==> config.mk <==
export PLATFORM = ihp-sg13g2
export DESIGN_NAME = alu_mul_seq
export DESIGN_NICKNAME = d
export VERILOG_FILES = /design/src/rtl/alu_mul_seq.sv
export SDC_FILE = /design/constraint.sdc
export NUM_CORES = 1
export LEC_CHECK = 0
export BUFFER_PORTS_ARGS = -buffer_cell sg13g2_buf_4
export CAP_MARGIN = 20
export CELL_PAD_IN_SITES_DETAIL_PLACEMENT = 2
export CELL_PAD_IN_SITES_GLOBAL_PLACEMENT = 2
export CORE_MARGIN = 22
export CORE_UTILIZATION = 30
export CTS_CLUSTER_SIZE = 4
export DETAILED_ROUTE_END_ITERATION = 8
export MAX_ROUTING_LAYER = Metal4
export PLACE_DENSITY_LB_ADDON = 0.25
export SLEW_MARGIN = 20
export SYNTH_ARGS = -nofsm -noshare
export SYNTH_HDL_FRONTEND = slang
export SYNTH_SLANG_ARGS = --single-unit
==> constraint.sdc <==
create_clock -name clk -period 0.9 [get_ports clk]
set_clock_uncertainty 0.1 [all_clocks]
set_input_delay 0.09 -clock clk [delete_from_list [all_inputs] [get_ports clk]]
set_output_delay 0.09 -clock clk [all_outputs]
set_load 0.03 [all_outputs]
==> src/rtl/alu_mul_seq.sv <==
// rtl/alu_mul_seq.sv - sequential 8x8 shift-and-add multiplier driving an external ALU
//
// Builds a 16-bit unsigned product from two 8-bit operands using only the
// ADD and SHR operations of an external combinational ALU. Each of the eight
// iterations takes three cycles (ADD, SHR_HI, SHR_LO), so a result is ready
// exactly 24 cycles after the accepting edge.
//
// Ports:
//   clk, rst_n              clock (rising edge), asynchronous active-low reset
//   start_valid/start_ready operand handshake; ready only while idle
//   op_a, op_b              multiplicand, multiplier (sampled on accept)
//   alu_oper, alu_a, alu_b  opcode and operands driven to the external ALU
//   alu_out, alu_cy         ALU result and carry, same-cycle combinational
//   res_valid/res_ready     result handshake
//   product                 {hi, lo}; zero except while res_valid is high
module alu_mul_seq (
   input  logic        clk,
   input  logic        rst_n,
   input  logic        start_valid,
   output logic        start_ready,
   input  logic [7:0]  op_a,
   input  logic [7:0]  op_b,
   output logic [2:0]  alu_oper,
   output logic [7:0]  alu_a,
   output logic [7:0]  alu_b,
   input  logic [7:0]  alu_out,
   input  logic        alu_cy,
   output logic        res_valid,
   input  logic        res_ready,
   output logic [15:0] product
);

   localparam logic [2:0] OP_ADD = 3'b000;
   localparam logic [2:0] OP_SHR = 3'b101;

   typedef enum logic [2:0] {
      ST_IDLE   = 3'd0,
      ST_ADD    = 3'd1,
      ST_SHR_HI = 3'd2,
      ST_SHR_LO = 3'd3,
      ST_DONE   = 3'd4
   } state_t;

   state_t     state;
   logic [7:0] hi;
   logic [7:0] lo;
   logic [7:0] mcand;
   logic       c;
   logic       s;
   logic [2:0] iter;

   always_ff @(posedge clk or negedge rst_n) begin
      if (!rst_n) begin
         state <= ST_IDLE;
         hi    <= 8'd0;
         lo    <= 8'd0;
         mcand <= 8'd0;
         c     <= 1'b0;
         s     <= 1'b0;
         iter  <= 3'd0;
      end else begin
         case (state)
            ST_IDLE: begin
               if (start_valid) begin
                  hi    <= 8'd0;
                  lo    <= op_b;
                  mcand <= op_a;
                  iter  <= 3'd0;
                  c     <= 1'b0;
                  state <= ST_ADD;
               end
            end
            ST_ADD: begin
               // c is the 9th bit of the partial sum; it is shifted into hi[7] next.
               if (lo[0]) begin
                  hi <= alu_out;
                  c  <= alu_cy;
               end else begin
                  c  <= 1'b0;
               end
               state <= ST_SHR_HI;
            end
            ST_SHR_HI: begin
               // alu_cy carries the bit falling out of hi into lo[7].
               hi    <= {c, alu_out[6:0]};
               s     <= alu_cy;
               state <= ST_SHR_LO;
            end
            ST_SHR_LO: begin
               lo <= {s, alu_out[6:0]};
               if (iter == 3'd7) begin
                  state <= ST_DONE;
               end else begin
                  iter  <= iter + 3'd1;
                  state <= ST_ADD;
               end
            end
            ST_DONE: begin
               if (res_ready) begin
                  state <= ST_IDLE;
               end
            end
            default: state <= ST_IDLE;
         endcase
      end
   end

   // Outputs depend only on registered state, never on the handshake inputs.
   always_comb begin
      alu_oper    = OP_ADD;
      alu_a       = 8'd0;
      alu_b       = 8'd0;
      start_ready = 1'b0;
      res_valid   = 1'b0;
      product     = 16'd0;
      case (state)
         ST_IDLE: begin
            start_ready = 1'b1;
         end
         ST_ADD: begin
            alu_a = hi;
            alu_b = mcand;
         end
         ST_SHR_HI: begin
            alu_oper = OP_SHR;
            alu_a    = hi;
         end
         ST_SHR_LO: begin
            alu_oper = OP_SHR;
            alu_a    = lo;
         end
         ST_DONE: begin
            res_valid = 1'b1;
            product   = {hi, lo};
         end
         default: ;
      endcase
   end

endmodule

==> metrics.md, run 1 <==
| Metric | Value |
|---|---|
| Core ar. | `0.0105 sq mm` |
| Top routing layer used | `Metal4` |
| Vias in the first global route | `1904` |
| Number of cells on the critical path | `7` |
| H-Tree Level Count | `3` |
| Area delta synth->final | `76.5%` |
| Global-route wire length before repair | `14600 um` |
| Failing checks | `negative setup slack` |
| Count of final hold-check violations | `0` |
| N_diodes | `0` |
| Metal3 Wirelength | `3900 um` |
| Setup Viol. Count Final | `68` |
| Syn_nets | `194` |
| Placed Cells | `257` |
| First drt pass iteration count | `4` |
| Final GP Congestion | `0.680` |
| Slew Viols, Final | `0` |
| Worst setup path class | `flop to primary output` |
| Avg Synthesized Cell Area | `19.3 sq um` |
| Fill count | `608` |
| Metal4 WL | `8 um` |
| Cell row count | `27` |
| VDD IR max | `0.0110 V` |
| NumNets Final | `341` |
| Worst EP required | `0.71 ns` |
| CTS Buf Count | `9` |
| Clk root buf | `buf_4` |
| Clock-pin slew on the worst setup and hold paths | `0.04 ns` |
| WP data arrival | `1.06 ns` |
| Metal2 wire length | `5790 um` |
| WL per Instance | `30.6 um` |
| CP Launch Type | `flop` |
| Cell Chain, Critical Path | `buf_8, xnor2_1, nor2_2, buf_8, a22oi_1, inv_2, buf_8` |
| Placed wire-length estimate | `6820 um` |
| Bufs on Longest Clock Path | `2` |
| Initial core utilization | `30.4%` |
| Via count | `1657` |
| Rel. slew slack | `91.8%` |
| Yosys cell types | `26` |
| Via/cell ratio | `5.23` |
| CTS sink count | `32` |
| Die H | `147 um` |
| First DRT Iteration DRCs | `79` |
| Period utilization | `139%` |
| Register area share after synthesis | `49.1%` |
| Setup ws final | `-0.349 ns` |
| Hold Path Class | `primary input to flop` |
| Max-fanout violation count | `0` |
| R2R cell count | `7` |
| Total die area | `0.0217 sq mm` |
| Fraction of layout cells with a size suffix above 1 | `44.8%` |
| Outcome | `finished, violations left` |
| Slowest Stage Delay on Critical Path | `0.21 ns` |
| Minimum clock period | `1.25 ns` |
| WP buf/inv | `4` |
| Pleak | `370 nW` |
| GR Overflow Total | `0` |
| Crit end category | `primary output` |
| Initial antenna violation count | `0` |
| CP max-delay cell | `dfrbpq_2` |
| Flip-flop and latch count after synthesis | `32` |
| CP Max Fanout | `7` |
| Max Clk Rate | `801 MHz` |
| Delay-heaviest family, CP | `buffers and inverters` |
| Post-route insts no fill | `317` |
| Fin util | `53.7%` |
| Synth Warn # | `1` |
| Die Span X | `147 um` |
| Hold Crit Depth | `4` |
| Most used cell, CP | `buf_8` |
| Routed WL | `9690 um` |
| CTS tree | `done` |
| Worst skew pair latency | `0.24 ns` |
| # IOs | `66` |
| Cells after synthesis | `165` |
| IO buf count | `64` |
| Largest net degree at the start of global routing | `9` |
| Tapcells | `0` |
| Measured slew at the worst slew-check pin | `0.206 ns` |
| Power Density | `1610 mW/mm^2` |
| Routed Antenna Nets | `0` |
| RSZ-0062 raised after global routing | `yes` |
| Tot GR Track Use | `8.78%` |
| Cell area after synthesis | `0.00319 sq mm` |
| Max_cap viols | `0` |
| # DRC | `0` |
-- tightest hold or removal path: stages --
cell and delay (ns):
buf_4 0.08, o21ai_1 0.07, nand2_1 0.05, nand2_1 0.05
-- cell usage after synthesis, drive strengths merged --
master | n | area, sq um
buf | 12 | 218
nor2 | 4 | 32.7
nor3 | 2 | 32.7
and2 | 33 | 299
or2 | 1 | 9.07
nor2b | 3 | 30.8
dfrbpq | 32 | 1570
a21oi | 1 | 14.5
a22oi | 10 | 108
xnor2 | 2 | 29.0
inv | 10 | 54.4
tielo | 1 | 7.26
mux2 | 33 | 601
nand3 | 4 | 36.3
o21ai | 7 | 63.5
nand3b | 1 | 12.7
nand2 | 6 | 47.2
nand2b | 3 | 27.2
-- final timing paths --
kind                       slack [ns]            startpoint                    to
setup reg to reg                -0.31  state[0]$_DFFE_PN0P_     lo[1]$_DFFE_PN0P_
setup / recovery                -0.35  state[0]$_DFFE_PN0P_              alu_a[0]
min in group asynchronous        0.34                 rst_n  mcand[5]$_DFFE_PN0P_
max in group asynchronous        0.09                 rst_n  mcand[3]$_DFFE_PN0P_
hold reg to reg                  0.21         c$_DFFE_PN0P_         c$_DFFE_PN0P_
hold / removal                   0.03           start_valid         c$_DFFE_PN0P_
-- logic make-up after synthesis --
family	Yosys count	synth area share [%]
xor+xnor	2	0.910
mux	33	18.8
buf+inv	22	8.53
simple gates	57	16.5
other cells	1	0.227
flops	32	49.1
compound gates	18	5.84
-- state kept, by name (all words and copies together) (netlist names) --
name   count
hi         8
lo         8
mcand      8
iter       3
state      3
c          1
s          1
-- cell type report --
cell class | instances | area, sq um | area share [%]
inverters | 10 | 68.9 | 1.22
multi-input cells | 110 | 1380 | 24.6
clock buffers | 16 | 181 | 3.22
flip-flops and latches | 32 | 1570 | 27.9
tie cells | 1 | 7.26 | 0.129
repair buffers | 148 | 2420 | 42.9
-- per-stage QoR --
stage                     power, mW  worst slack [ns]  hold WS [ns]  setup TNS, ns  area [sq um]
after floorplan                5.44            -0.227        0.0870          -6.32          3240
after global placement         6.75            -0.151         0.169          -6.96          4360
after detailed placement       6.84            -0.199         0.182          -8.74          4360
after CTS                      8.81            -0.325        0.0204         -16.85          5490
after global routing           9.50            -0.423        0.0209         -22.75          5630
final                          9.05            -0.349        0.0338         -18.53          5630
-- layout by cell type (no fill, tap or decap), types with 2 or more instances in the layout --
master and n:
a22oi_1 10, and2_1 19, and2_2 14, buf_1 39, buf_2 10, buf_4 41, buf_8 54, dfrbpq_1 29
dfrbpq_2 3, dlygate4sd3_1 19, inv_1 2, inv_2 8, mux2_1 32, nand2_1 3, nand2_2 3, nand2b_1 3
nand3_1 4, nor2_1 2, nor2_2 2, nor2b_2 2, nor3_2 2, o21ai_1 7, xnor2_1 2
-- layer usage --
metal | up-vias | global-route usage [%]
Metal2 | 775 | 17.0
Metal4 | 0 | 0
Metal1 | 878 | -
Metal5 | - | -
Metal3 | 4 | 9.22
-- report_power, final --
part	internal (mW)	total (mW)	switching, mW
combinational	3.02	5.05	2.03
clock	0.452	0.827	0.374
sequential	2.86	3.17	0.306
-- timing repair --
action,in CTS,in global routing
pin swaps,19,8
setup buffers,23,7
hold endpoints to repair,23,0
hold buffers,19,0
gates cloned,0,0
setup endpoints to repair,66,68
resized for setup,63,19
Power figures use the tool's default switching activity.
==> run 2: changes to the inputs <==
Settings changed: MAX_ROUTING_LAYER Metal4 to default.
==> run 2 against run 1 <==
The run still ends with negative setup slack unresolved. Core utilization grew 0.14 points. Cell area grew 0.26%. Global-route usage decreased by 2.5 points. Hold slack gained 0.0027 ns. Clock power increased by 2%. Sequential power is essentially flat. First-iteration DRC count down 28%. Power increased by 0.55%. Via count grew 2.4%. Register-to-register slack about the same. Sequential share of layout area down 0.072 points. Cell count stayed put.
==> metrics.md, run 2 (synthesis gave the netlist of run 1 again) <==
| Metric | Value |
|---|---|
| WP data arrival | `1.06 ns` |
| Total die area | `0.0217 sq mm` |
| IO buf count | `64` |
| Global-route wire length before repair | `14500 um` |
| Slew Viols, Final | `0` |
| First drt pass iteration count | `4` |
| Fill count | `607` |
| Placed Cells | `257` |
| Clock-pin slew on the worst setup and hold paths | `0.04 ns` |
| Routed Antenna Nets | `0` |
| Via count | `1696` |
| # IOs | `66` |
| Outcome | `finished, violations left` |
| NumNets Final | `341` |
| Bufs on Longest Clock Path | `2` |
| Routed WL | `9970 um` |
| Tapcells | `0` |
| Minimum clock period | `1.25 ns` |
| DP Worst Slack | `-0.199 ns` |
| GR Overflow Total | `0` |
| Max_cap viols | `0` |
| Sum Neg Setup Slack | `-18.39 ns` |
| Setup Viol. Count Final | `67` |
| Setup ws final | `-0.350 ns` |
| Pleak | `369 nW` |
| Worst setup path class | `flop to primary output` |
| Measured slew at the worst slew-check pin | `0.205 ns` |
| Hold Path Class | `primary input to flop` |
| First DRT Iteration DRCs | `57` |
| Area delta synth->final | `76.9%` |
| Vias in the first global route | `1910` |
| Max Clk Rate | `800 MHz` |
| CP Launch Type | `flop` |
| N_diodes | `0` |
| Largest regs | `hi (8), lo (8), mcand (8)` |
| Placed wire-length estimate | `6820 um` |
| Count of final hold-check violations | `0` |
| Failing checks | `negative setup slack` |
| Die H | `147 um` |
| Most common cell after layout, fill and taps aside | `buf_8` |
| Rel. slew slack | `91.8%` |
| CP Max Fanout | `5` |
| Tot GR Track Use | `6.28%` |
| Max-fanout violation count | `0` |
| Largest net degree at the start of global routing | `9` |
| CTS tree | `done` |
| Period utilization | `139%` |
| VDD IR max | `0.0171 V` |
| Die Span X | `147 um` |
| # DRC | `0` |
| RSZ-0062 raised after global routing | `yes` |
| Post-route insts no fill | `317` |
| Most frequent cells in the layout | `buf_8, buf_4, buf_1, mux2_1, dfrbpq_1` |
| WL per Instance | `31.4 um` |
| Clk root buf | `buf_4` |
| CTS sink count | `32` |
| H-Tree Level Count | `3` |
| Power Density | `1610 mW/mm^2` |
| Cell row count | `27` |
| Crit end category | `primary output` |
| CTS Buf Count | `9` |
| Worst EP required | `0.71 ns` |
| Via/cell ratio | `5.35` |
| Fraction of layout cells with a size suffix above 1 | `44.8%` |
| Worst skew pair latency | `0.23 ns` |
| Final GP Congestion | `0.556` |
| Initial antenna violation count | `0` |
| Initial core utilization | `30.4%` |
| Core ar. | `0.0105 sq mm` |
==> run 2: changes by cell type in the layout (fill, tap and decap cells not counted) <==
cell	delta
buf_2	-1
buf_8	+1
==> run 2: final cells by class <==
| type | instances | area (sq um) | share of cell area [%] |
|---|---|---|---|
| Multi-Input combinational cell | 110 | 1380 | 24.5 |
| Inverter | 10 | 68.9 | 1.22 |
| Clock buffer | 16 | 181 | 3.21 |
| Tie cell | 1 | 7.26 | 0.129 |
| Timing Repair Buffer | 148 | 2430 | 43.1 |
| Sequential cell | 32 | 1570 | 27.9 |
==> run 2: metal layers <==
| metal | wire, um | up-vias | track usage, % |
|---|---|---|---|
| Metal1 | - | 874 | - |
| Metal2 | 5900 | 810 | 16.5 |
| Metal3 | 4020 | 10 | 9.51 |
| Metal4 | 41 | 2 | 0 |
| Metal5 | 2 | - | 0 |
==> run 2: through the flow <==
stage / hold slack [ns] / cell area [sq um] / power (mW) / util (%)
finish: 0.0365 / 5650 / 9.10 / 53.9
detailed placement: 0.182 / 4360 / 6.84 / 41.6
CTS: 0.0204 / 5490 / 8.81 / 52.4
floorplan: 0.0870 / 3240 / 5.44 / -
global placement: 0.169 / 4360 / 6.75 / 41.6
global route: 0.0205 / 5650 / 9.53 / 53.9
==> run 2: worst paths after layout <==
check | slack (ns) | cells past startpoint | from | endpoint
max in group asynchronous | 0.08 | 3 | rst_n | mcand[3]$_DFFE_PN0P_
worst min-delay path | 0.04 | 4 | start_valid | c$_DFFE_PN0P_
worst max-delay path | -0.35 | 7 | state[0]$_DFFE_PN0P_ | alu_a[1]
min in group asynchronous | 0.35 | 2 | rst_n | mcand[5]$_DFFE_PN0P_
worst max register to register | -0.31 | 7 | state[2]$_DFFE_PN0P_ | lo[1]$_DFFE_PN0P_
worst min register to register | 0.20 | 2 | c$_DFFE_PN0P_ | c$_DFFE_PN0P_
==> run 2: report_power, final <==
group / switching, mW / total (mW) / internal, mW
registers: 0.309 / 3.17 / 2.86
logic: 2.06 / 5.08 / 3.02
clock network: 0.393 / 0.846 / 0.453
total: 2.76 / 9.10 / 6.34
==> run 2: repair_timing <==
item	CTS	global route
setup endpoints to repair	66	68
gates cloned	0	0
gates resized for setup	63	20
hold buffers	19	0
setup buffers	23	7
pin swaps	19	8
hold endpoints to repair	23	0
==> run 2: critical path: stages, from the launching register on <==
cell	delay [ns]
dfrbpq_2	0.21
buf_8	0.08
xnor2_1	0.09
nor2_2	0.11
buf_8	0.11
a22oi_1	0.08
inv_2	0.05
buf_8	0.08
==> run 3: changes to the inputs <==
Settings changed: HOLD_SLACK_MARGIN from default to 0.15.
==> run 3 against run 2 <==
Core utilization grew 1.4 points. Critical endpoint unchanged. Global-route usage grew 0.36 points. Sequential share of layout area shrank 0.72 points. Highest routed layer is now Metal4. Critical path type unchanged. The run still ends with negative setup slack unresolved. Power grew 1.0%. Critical path depth is the same. Clock power grew 1%. Register-to-register slack lost 0.02 ns. Flip-flop and latch count is the same. Maximum frequency shrank 1.9%.
==> metrics.md, run 3 (synthesis gave the netlist of run 1 again) <==
| Metric | Value |
|---|---|
| Core ar. | `0.0105 sq mm` |
| Cell row count | `27` |
| CP Max Fanout | `5` |
| Pleak | `361 nW` |
| Worst hold slack | `0.212 ns` |
| # DRC | `0` |
| Via count | `1803` |
| Global-route wire length before repair | `15200 um` |
| Largest regs | `hi (8), lo (8), mcand (8)` |
| Largest net degree at the start of global routing | `9` |
| Clk root buf | `buf_4` |
| Cell Area, Placed | `0.00436 sq mm` |
| Initial core utilization | `30.4%` |
| Max-fanout violation count | `0` |
| Tapcells | `0` |
| Finished layout cell area | `0.00580 sq mm` |
| Setup crit start | `state[0]$_DFFE_PN0P_` |
| Area delta synth->final | `81.6%` |
| Setup ws final | `-0.374 ns` |
| Setup Viol. Count Final | `68` |
| Period utilization | `142%` |
| DP Worst Slack | `-0.199 ns` |
| Sum Neg Setup Slack | `-19.29 ns` |
| Measured slew at the worst slew-check pin | `0.205 ns` |
| First DRT Iteration DRCs | `124` |
| Minimum clock period | `1.27 ns` |
| Most frequent cells in the layout | `buf_8, buf_1, buf_4, mux2_1, dfrbpq_1` |
| Slew Viols, Final | `0` |
| Flop2flop setup slack | `-0.33 ns` |
| CTS tree | `done` |
| Rel. slew slack | `91.8%` |
| Gr busiest metal | `Metal2` |
| Vias in the first global route | `1948` |
| Tot GR Track Use | `6.64%` |
| Max Clk Rate | `785 MHz` |
| Final GP Congestion | `0.556` |
| Reg-to-reg startpoint | `state[2]$_DFFE_PN0P_` |
| CTS sink count | `32` |
| Bufs on Longest Clock Path | `2` |
| CTS Buf Count | `9` |
| NumNets Final | `352` |
| RSZ-0062 raised after global routing | `yes` |
| Metal3 Resource Use GR | `9.22%` |
| Total die area | `0.0217 sq mm` |
| Die Span X | `147 um` |
| Post-route insts no fill | `328` |
| Worst setup path class | `flop to primary output` |
| First drt pass iteration count | `4` |
| Count of final hold-check violations | `0` |
| Reg2reg end | `lo[0]$_DFFE_PN0P_` |
| Worst Setup EP | `alu_a[1]` |
| IO buf count | `64` |
| N_diodes | `0` |
| Initial antenna violation count | `0` |
| Clock-pin slew on the worst setup and hold paths | `0.04 ns` |
| Outcome | `finished, violations left` |
| Crit end category | `primary output` |
| Via/cell ratio | `5.50` |
| Metal2 Usage GRT | `18.5%` |
| Max_cap viols | `0` |
| Worst skew pair latency | `0.24 ns` |
| WP data arrival | `1.08 ns` |
| H-Tree Level Count | `3` |
| WL per Instance | `31.9 um` |
| Placed wire-length estimate | `6820 um` |
| GR Overflow Total | `0` |
| Most common cell after layout, fill and taps aside | `buf_8` |
| Power Density | `1590 mW/mm^2` |
| Die H | `147 um` |
| R2R cell count | `7` |
| Metal4 Use GR | `0%` |
| Routed Antenna Nets | `0` |
| Hold Path Class | `flop to flop` |
| Failing checks | `negative setup slack` |
| Fraction of layout cells with a size suffix above 1 | `42.4%` |
| CP Launch Type | `flop` |
| Worst EP required | `0.71 ns` |
| VDD IR max | `0.0139 V` |
| # IOs | `66` |
| Routed WL | `10500 um` |
| Placed Cells | `257` |
run 3: per-layer routing:
layer / vias to the layer above / wire length, um
Metal3: 19 / 4050
Metal5: - / 0
Metal4: 0 / 101
Metal2: 883 / 6320
Metal1: 901 / -
run 3: how the worst min path moves through the flow:
stage,start,to,slack [ns],cells after the start
6_report,c$_DFFE_PN0P_,c$_DFFE_PN0P_,0.21,2
5_1_grt,mcand[3]$_DFFE_PN0P_,mcand[3]$_DFFE_PN0P_,0.24,1
4_1_cts,c$_DFFE_PN0P_,c$_DFFE_PN0P_,0.21,2
3_5_place_dp,alu_cy,c$_DFFE_PN0P_,0.18,3
3_3_place_gp,alu_cy,c$_DFFE_PN0P_,0.17,3
2_1_floorplan,rst_n,c$_DFFE_PN0P_,0.09,0
run 3: cell type report:
class	instances	area, sq um
inverter	10	70.8
multi-input combinational	110	1380
sequential	32	1570
clock buffer	16	181
fill	605	4690
tie	1	7.26
timing repair buffer	159	2580
run 3: metrics by stage:
stage          total power [mW]  utilization [%]
2_1_floorplan              5.44                -
3_3_place_gp               6.75             41.6
3_5_place_dp               6.84             41.6
4_1_cts                    8.83             53.8
5_1_grt                    9.63             55.3
6_report                   9.19             55.3
run 3: timing repair:
item / in CTS / in global routing
pin swaps: 19 / 11
endpoints found under the hold margin: 44 / 0
gates resized for setup: 63 / 16
setup buffers: 23 / 9
endpoints found under the setup margin: 66 / 68
hold buffers: 28 / 0
run 3: report_power, final:
| part | total (mW) | internal (mW) | switching, mW |
|---|---|---|---|
| Sequential | 3.18 | 2.86 | 0.316 |
| Combinational | 5.16 | 3.07 | 2.09 |
| Clock | 0.857 | 0.453 | 0.404 |
run 3: critical path, stage by stage, from the launching register on:
cell	delay (ns)
dfrbpq_2	0.21
buf_8	0.08
xnor2_1	0.11
nor2_2	0.12
buf_8	0.11
a22oi_1	0.09
inv_2	0.05
buf_8	0.08
